==> src/rtl/ex_operand_forward_stage_pkg.sv <==
// Shared ID/EX pipeline definitions: widths, stall FSM encoding, ID/EX payload.
package ex_operand_forward_stage_pkg;

    localparam int unsigned XLEN    = 32;
    localparam int unsigned RADDR_W = 5;
    localparam int unsigned CNT_W   = 16;

    // Stall FSM encoding
    localparam logic [0:0] ST_RUN    = 1'b0;
    localparam logic [0:0] ST_BUBBLE = 1'b1;

    // Fields carried from ID into EX
    typedef struct packed {
        logic               valid;
        logic               is_load;
        logic [RADDR_W-1:0] rd;
        logic [RADDR_W-1:0] sreg1;
        logic [RADDR_W-1:0] sreg2;
        logic [XLEN-1:0]    data1;
        logic [XLEN-1:0]    data2;
    } id_ex_t;

    // True when a source register is actually read and equals the given rd
    function automatic logic src_hits_rd(
        input logic               uses,
        input logic [RADDR_W-1:0] sreg,
        input logic [RADDR_W-1:0] rd
    );
        return uses && (sreg == rd);
    endfunction

endpackage

==> src/rtl/ex_operand_forward_stage_operand_fwd_mux.sv <==
// 3:1 priority operand mux: MEM result, then WB result, then regfile value.
// x0 is never forwarded.
module operand_fwd_mux
    import ex_operand_forward_stage_pkg::*;
(
    input  logic [RADDR_W-1:0] i_sreg,
    input  logic               i_mem_match,
    input  logic               i_mem_valid,
    input  logic [XLEN-1:0]    i_mem_data,
    input  logic               i_wb_match,
    input  logic               i_wb_valid,
    input  logic [XLEN-1:0]    i_wb_data,
    input  logic [XLEN-1:0]    i_reg_data,
    output logic [XLEN-1:0]    o_op
);

    logic w_nonzero;

    // Younger producer (MEM) wins over WB; regfile value otherwise
    always_comb begin
        w_nonzero = (i_sreg != '0);
        o_op      = i_reg_data;
        if (i_mem_match && i_mem_valid && w_nonzero) begin
            o_op = i_mem_data;
        end else if (i_wb_match && i_wb_valid && w_nonzero) begin
            o_op = i_wb_data;
        end
    end

endmodule

==> src/rtl/ex_operand_forward_stage.sv <==
// ID/EX pipeline boundary: operand registration, forwarding, load-use stall
// with a single bubble, and a saturating stall-cycle counter.
module ex_operand_forward_stage
    import ex_operand_forward_stage_pkg::*;
#(
    parameter int unsigned STALL_CNT_W = CNT_W
) (
    input  logic                   i_clk,
    input  logic                   i_reset,
    input  logic                   i_id_valid,
    input  logic [RADDR_W-1:0]     i_id_sreg1,
    input  logic [RADDR_W-1:0]     i_id_sreg2,
    input  logic                   i_id_uses_rs1,
    input  logic                   i_id_uses_rs2,
    input  logic [XLEN-1:0]        i_id_data1,
    input  logic [XLEN-1:0]        i_id_data2,
    input  logic [RADDR_W-1:0]     i_id_rd,
    input  logic                   i_id_is_load,
    input  logic                   i_flush,
    input  logic                   i_mem_to_sreg1,
    input  logic                   i_mem_to_sreg2,
    input  logic                   i_wb_to_sreg1,
    input  logic                   i_wb_to_sreg2,
    input  logic                   i_mem_valid,
    input  logic                   i_wb_valid,
    input  logic [XLEN-1:0]        i_mem_fwd_data,
    input  logic [XLEN-1:0]        i_wb_fwd_data,
    output logic                   o_stall,
    output logic                   o_ex_valid,
    output logic [XLEN-1:0]        o_ex_op1,
    output logic [XLEN-1:0]        o_ex_op2,
    output logic [RADDR_W-1:0]     o_ex_rd,
    output logic                   o_ex_is_load,
    output logic [STALL_CNT_W-1:0] o_stall_count
);

    id_ex_t                 r_id_ex;
    id_ex_t                 w_id_in;
    logic [0:0]             r_state;
    logic [0:0]             w_state_nxt;
    logic                   w_hz;
    logic                   w_stall;
    logic [STALL_CNT_W-1:0] r_stall_count;

    // Pack the decode-stage fields into the ID/EX payload
    always_comb begin
        w_id_in         = '0;
        w_id_in.valid   = i_id_valid;
        w_id_in.is_load = i_id_is_load;
        w_id_in.rd      = i_id_rd;
        w_id_in.sreg1   = i_id_sreg1;
        w_id_in.sreg2   = i_id_sreg2;
        w_id_in.data1   = i_id_data1;
        w_id_in.data2   = i_id_data2;
    end

    // Load-use hazard: load in EX writes a register the ID instruction reads
    always_comb begin
        w_hz = r_id_ex.valid && r_id_ex.is_load && (r_id_ex.rd != '0) && i_id_valid &&
               (src_hits_rd(i_id_uses_rs1, i_id_sreg1, r_id_ex.rd) ||
                src_hits_rd(i_id_uses_rs2, i_id_sreg2, r_id_ex.rd));
    end

    // Stall FSM next-state/output: at most one stall cycle per load
    always_comb begin
        w_state_nxt = r_state;
        w_stall     = 1'b0;
        case (r_state)
            ST_RUN: begin
                w_stall = w_hz && !i_flush;
                if (w_stall) begin
                    w_state_nxt = ST_BUBBLE;
                end
            end
            ST_BUBBLE: begin
                w_state_nxt = ST_RUN;
            end
        endcase
    end

    // Stall FSM state register
    always_ff @(posedge i_clk) begin
        if (i_reset) begin
            r_state <= ST_RUN;
        end else begin
            r_state <= w_state_nxt;
        end
    end

    // ID/EX register: flush or stall injects a bubble, otherwise capture ID
    always_ff @(posedge i_clk) begin
        if (i_reset) begin
            r_id_ex <= '0;
        end else if (i_flush || w_stall) begin
            r_id_ex.valid   <= 1'b0;
            r_id_ex.is_load <= 1'b0;
            r_id_ex.rd      <= '0;
        end else begin
            r_id_ex <= w_id_in;
        end
    end

    // Saturating count of load-use stall cycles
    always_ff @(posedge i_clk) begin
        if (i_reset) begin
            r_stall_count <= '0;
        end else if (w_stall && (r_stall_count != '1)) begin
            r_stall_count <= r_stall_count + STALL_CNT_W'(1);
        end
    end

    operand_fwd_mux u_fwd_op1 (
        .i_sreg      (r_id_ex.sreg1),
        .i_mem_match (i_mem_to_sreg1),
        .i_mem_valid (i_mem_valid),
        .i_mem_data  (i_mem_fwd_data),
        .i_wb_match  (i_wb_to_sreg1),
        .i_wb_valid  (i_wb_valid),
        .i_wb_data   (i_wb_fwd_data),
        .i_reg_data  (r_id_ex.data1),
        .o_op        (o_ex_op1)
    );

    operand_fwd_mux u_fwd_op2 (
        .i_sreg      (r_id_ex.sreg2),
        .i_mem_match (i_mem_to_sreg2),
        .i_mem_valid (i_mem_valid),
        .i_mem_data  (i_mem_fwd_data),
        .i_wb_match  (i_wb_to_sreg2),
        .i_wb_valid  (i_wb_valid),
        .i_wb_data   (i_wb_fwd_data),
        .i_reg_data  (r_id_ex.data2),
        .o_op        (o_ex_op2)
    );

    assign o_stall       = w_stall;
    assign o_ex_valid    = r_id_ex.valid;
    assign o_ex_rd       = r_id_ex.rd;
    assign o_ex_is_load  = r_id_ex.is_load;
    assign o_stall_count = r_stall_count;

endmodule

==> config.mk <==
export PLATFORM = asap7
export DESIGN_NAME = ex_operand_forward_stage
export DESIGN_NICKNAME = d
export VERILOG_FILES = /design/src/rtl/ex_operand_forward_stage_pkg.sv /design/src/rtl/ex_operand_forward_stage_operand_fwd_mux.sv /design/src/rtl/ex_operand_forward_stage.sv
export SDC_FILE = /design/constraint.sdc
export NUM_CORES = 1
export LEC_CHECK = 0
export BUFFER_PORTS_ARGS = -buffer_cell BUFx2_ASAP7_75t_R
export CAP_MARGIN = 0
export CORE_MARGIN = 2.5
export CORE_UTILIZATION = 45
export CORNER = WC
export CTS_CLUSTER_DIAMETER = 5
export CTS_CLUSTER_SIZE = 8
export DETAILED_ROUTE_END_ITERATION = 6
export MAX_ROUTING_LAYER = M5
export PLACE_DENSITY = 0.8
export SYNTH_ARGS = -nofsm -noshare
export SYNTH_HDL_FRONTEND = slang
export SYNTH_SLANG_ARGS = --single-unit
==> constraint.sdc <==
# times in ps, capacitances in fF
create_clock -name i_clk -period 830 [get_ports i_clk]
set_input_delay 124.5 -clock i_clk [delete_from_list [all_inputs] [get_ports i_clk]]
set_output_delay 124.5 -clock i_clk [all_outputs]
set_load 2 [all_outputs]
# [Word-level counts from Yosys, hierarchy flattened]
# Cells that the tools add are included.
[totals] regBits=98 out_inout_bits=88
[op_classes] addsub=1 n_eq_ne=3 n_mux=7 n_bitwise=1 reduce_logical=23
[ops] cell="2-to-1 mux 32 bit" n=4
[ops] cell="adder 16 x 1 -> 16 bit, second input constant" n=1
[ops] cell="logical AND 1 bit" n=16
[ops] cell="inequality test 16 bit, second input constant" n=1
[ops] cell="nonzero test 5 bit" n=3
[ops] cell="== test 5 bit" n=2
[ops] cell="logical OR 1 bit" n=2
[ops] cell="2-to-1 mux 1 bit" n=2
[ops] cell="one-hot mux 1 bit (2 select lines)" n=1
[ops] cell="OR reduction 2 bit" n=1
[ops] cell="logical NOT 1 bit" n=1
[ops] cell="NOT 1 bit" n=1

# [Logic depth before layout (Yosys ltp)]
[logic_depth] ltp_word=8 ltp_mapped=8

# [Cells and area by module]
# From an unflattened synthesis, not the netlist that was laid out.
[unflattened] hier_cells=790 hier_area_um2=102.206
[modules_own_cells] mod="ex_operand_forward_stage" n_inst=1 cells_each=548 area_per_inst_um2=67.914
[modules_own_cells] mod="operand_fwd_mux" n_inst=2 cells_each=121 area_per_inst_um2=17.146

# [Worst setup path before layout]
# No wires, ideal clock.
[synth_timing] kind="input port to output port" start="in i_id_sreg1[4]" end="out o_stall" arrival_ps=399.0 path_slack_ps=306.5 stages=7 n_path_buf=2 cell_sequence="XOR2x2 > OA211x2 > AO22x2 > BUFx6f > NAND2x1 > BUFx2 > INVx1"
[synth_via] elab_chain_len=6
[synth_lines] item="start, declared" line="ex_operand_forward_stage.sv:11" text="input logic [RADDR_W-1:0] i_id_sreg1,"
[synth_lines] item="== test 5 bit" line="ex_operand_forward_stage_pkg.sv:29" text="return uses && (sreg == rd);"
[synth_lines] item="logical AND 1 bit" line="ex_operand_forward_stage_pkg.sv:29"
[synth_lines] item="logical OR 1 bit" line="ex_operand_forward_stage.sv:60" text="(src_hits_rd(i_id_uses_rs1, i_id_sreg1, r_id_ex.rd) ||"
[synth_lines] item="logical AND 1 bit" line="ex_operand_forward_stage.sv:59" text="w_hz = r_id_ex.valid && r_id_ex.is_load && (r_id_ex.rd != '0) && i_id_valid &&"
[synth_lines] item="logical AND 1 bit" line="ex_operand_forward_stage.sv:70" text="w_stall = w_hz && !i_flush;"
[synth_lines] item="2-to-1 mux 1 bit" line="ex_operand_forward_stage.sv:68" text="case (r_state)"
[synth_lines] item="end, declared" line="ex_operand_forward_stage.sv:28" text="output logic o_stall,"
# Every way passes these cells.

# [Final worst setup path]
[layout_timing] start="reg r_id_ex[66] (netlist bit)" end="out o_ex_op2[6]"
[layout_via] elab_chain_len=4 elab_cells_between_ends=5
[layout_lines] item="start, declared" line="ex_operand_forward_stage.sv:37" text="id_ex_t r_id_ex;"
[layout_lines] item="start signal, assigned" line="ex_operand_forward_stage.sv:99" text="r_id_ex <= w_id_in;"
[layout_lines] item="nonzero test 5 bit *" line="ex_operand_forward_stage_operand_fwd_mux.sv:21" text="w_nonzero = (i_sreg != '0);"
[layout_lines] item="logical AND 1 bit" line="ex_operand_forward_stage_operand_fwd_mux.sv:25" text="end else if (i_wb_match && i_wb_valid && w_nonzero) begin"
[layout_lines] item="2-to-1 mux 32 bit" line="ex_operand_forward_stage_operand_fwd_mux.sv:25"
[layout_lines] item="2-to-1 mux 32 bit *" line="ex_operand_forward_stage_operand_fwd_mux.sv:23" text="if (i_mem_match && i_mem_valid && w_nonzero) begin"
[layout_lines] item="end, declared" line="ex_operand_forward_stage.sv:31" text="output logic [XLEN-1:0] o_ex_op2,"
# Mark *: on every way between the ends. The rest lies on a longest branch, timed or not.

==> flow_summary.yaml <==
detailed_routing:
  drt_pre_antenna_iters: 4
  dr_wl_m4_um: 361
  top_layer: "M5"
  antenna_left: 0
  wl_mm: 2.740
  drt-wirelength-per-cell_um: 2.684
  vias: 7531
  wl_m3_mm: 1.066
  viasPerCell: 7.376
  wl_m2_mm: 1.057
  drc: 0
  drt_iter0_markers: 113
min_path:
  hp-class: "primary input to flip-flop"
  worstHoldStart: "i_id_rd[1]"
clocking:
  cts_buffers: 9
  postCtsSetupRepairBufs: 0
  numClockSinks: 98
  cts_root_buffer: "BUFx4"
  cts_resized: 0
  cts_hold_buf: 0
  cts_tree: "done"
  clkTransAtPathRegs_ps: 46
  clk_path_buf_depth: 2
  h-tree-depth: 3
  clk_latency_ps: 98
placement:
  hpwl_mm: 2.156
  port_buffers: 243
  gp_congestion: 0.5770
  postPlaceCellArea_um2: 109.8
pwr:
  swShare_pct: 29.87
  finalPower_mw: 0.2801
  internal-power_mw: 0.1951
  pwr-share-seq_pct: 43.0
  power_frac_clock_pct: 26.5
  ir_drop_mv: 1.144
  leakagePower_nw: 1282
  power.density_mw_per_mm2: 2503
  power_switching_mw: 0.08367
  power_frac_comb_pct: 30.4
sta:
  clock_skew_ps: 7.159
  rsz0062_at_grt: "false"
  maxSlewHeadroom_pct: 16.61
  setup_violations: 0
  hold_violations: 0
  final_max_slew_viol_count: 0
  period_needed_ps: 759.0
  setup_tns_ps: 0
  period_share_pct: 91.45
  holdWs_ps: 43.45
  fmax_mhz: 1318
  worst_pin_slew_ps: 266.8
global_routing:
  grt_pass1_vias: 6876
  grt_pass1_wl_mm: 3.997
  grt_max_degree: 75
  grt_use_total_pct: 10.78
  grt.overflow.total: 0
cells_and_area:
  fin_nets: 1068
  multi_input_area_um2: 57.46
  regArea_um2: 28.58
  fillers: 1107
  drive_above_1_share_pct: 48.09
  stdcell_area_um2: 111.9
  diodes: 0
  area_growth_syn_to_layout_pct: 18.16
floorplanning:
  initial_core_util_pct: 46.79
  rows: 52
  io_pins: 244
  core_um2: 202.4
  die-height_um: 19.51
  dieWidth_um: 19.51
  die_area_um2: 380.5
critical_path:
  start_kind: "flip-flop"
  setup.worst_path.end_class: "output port"
  required_ps: 706
  cpMaxStageDelayCell: "NOR2x1"
  crit_path_start: "r_id_ex[66]"
  critPathMaxFanout: 20
  critPathKind: "flip-flop to output port"
  worst_ep_arrival_time_ps: 635
  slowest_delay_ps: 100
  worstPathCellList: "AND5x1 -> NOR2x1 -> BUFx5 -> AND2x2 -> OR3x1 -> OA21x2 -> BUFx2"
  crit-reg2reg-launch: "o_ex_rd[3]"
synthesis:
  ys_seq_area_share_pct: 30.17
  yosysTopAreaCell: "DFFHQNx1"
  synth_most_common_cell: "NOR2x1"
  ys_async_sr_fraction_pct: 0
  synth_area_per_cell_um2: 0.1323
  ys_top_cells_by_area: "DFFHQNx1 (30%), AOI221x1 (16%), NOR2x1 (14%), OA21x2 (7.1%), OR3x1 (6.9%)"
  synth_cell_types: 32
  synth_common_cells: "NOR2x1 (152), DFFHQNx1 (98), OR3x1 (75)"
  synthesis.nets: 872
  syn_area_um2: 94.71
  synth_seq_cells: 98
  synth_top_area_share_pct: 30.17
  syn_inst: 716
  yosysWarnings: 1
  ys.flop_type: "DFFHQNx1"
outcome:
  status: "complete, no violations"
job:
  cap_viol_max_count: 0
[power groups by stage]
stage / Clock, mW / Sequential, mW / Combinational [mW]
6_report: 0.0743 / 0.121 / 0.0853
5_1_grt: 0.0781 / 0.121 / 0.0893
4_1_cts: 0.0749 / 0.121 / 0.0859
3_5_place_dp: 0 / 0.125 / 0.0857
3_3_place_gp: 0 / 0.125 / 0.0851
2_1_floorplan: 0 / 0.124 / 0.0593
[worst max-delay path: cells and delay by family (launching register included)]
kind | cells | cell delay (ps)
compound gates | 1 | 29
simple gates | 4 | 269
flops | 1 | 92
buf+inv | 2 | 132
[flip-flops by register name, indices dropped and copies added (netlist names)]
signal,cells
r_id_ex,74
o_stall_count,16
o_ex_rd,5
o_ex_is_load,1
o_ex_valid,1
r_state,1
[cell families (layout without fill, tap and decap cells)]
family	Yosys count	after routing	share of synthesized area, %
compound gates	169	169	28.06
xor+xnor	8	8	1.355
buf+inv	109	310	9.159
flops	98	98	30.17
simple gates	332	332	31.25
[path summary, 6_finish.rpt]
| path | depth (start not counted) | slack [ps] | end |
|---|---|---|---|
| hold / removal | 2 | 43 | o_ex_rd[1] |
| setup reg to reg | 6 | 227 | r_id_ex[46] |
| hold reg to reg | 1 | 89 | r_id_ex[67] |
| setup / recovery | 7 | 71 | o_ex_op2[6] |
[cell usage in the layout, fill, tap and decap left out, types with 2 or more instances in the layout]
cell type / n
OA21x2: 66
BUFx5: 3
BUFx4: 11
DFFHQNx1: 98
AND4x1: 3
AOI21x1: 2
OA211x2: 7
INVx1: 36
OR5x1: 2
AOI211x1: 2
AND3x1: 17
NAND2x1: 4
OR3x1: 75
AND2x2: 63
AO31x2: 10
XOR2x2: 8
AO21x1: 2
OR2x2: 5
BUFx3: 4
NOR2x1: 152
OR4x1: 3
INVx5: 3
AOI221x1: 74
BUFx2: 249
AND5x1: 5
BUFx10: 2
AO21x2: 3
[metrics by stage]
| step | setup slack, ps | utilization (%) | std cells |
|---|---|---|---|
| 5_1_grt | 53.51 | 55.29 | 1021 |
| 3_3_place_gp | 185.1 | 54.23 | 1005 |
| 3_5_place_dp | 182.7 | 54.23 | 1005 |
| 2_1_floorplan | 306.5 | - | 716 |
| 4_1_cts | 76.13 | 55.29 | 1021 |
| 6_report | 70.99 | 55.29 | 1021 |
[area by class of cell]
| class | count | share of cell area, % |
|---|---|---|
| multi-input combinational | 509 | 51.34 |
| sequential | 98 | 25.53 |
| timing repair buffer | 258 | 17.09 |
| tap | 104 | 2.710 |
| clock buffer | 13 | 1.641 |
| inverter | 36 | 1.407 |
| clock inverter | 3 | 0.2736 |
[routing by layer]
metal / global-route usage, % / vias to the layer above
M7: - / -
M5: 4.720 / 0
M4: 4.682 / 146
M3: 13.45 / 500
M1: - / 2900
M6: - / 0
M2: 18.30 / 3985
(Power assumes the default switching activity.)
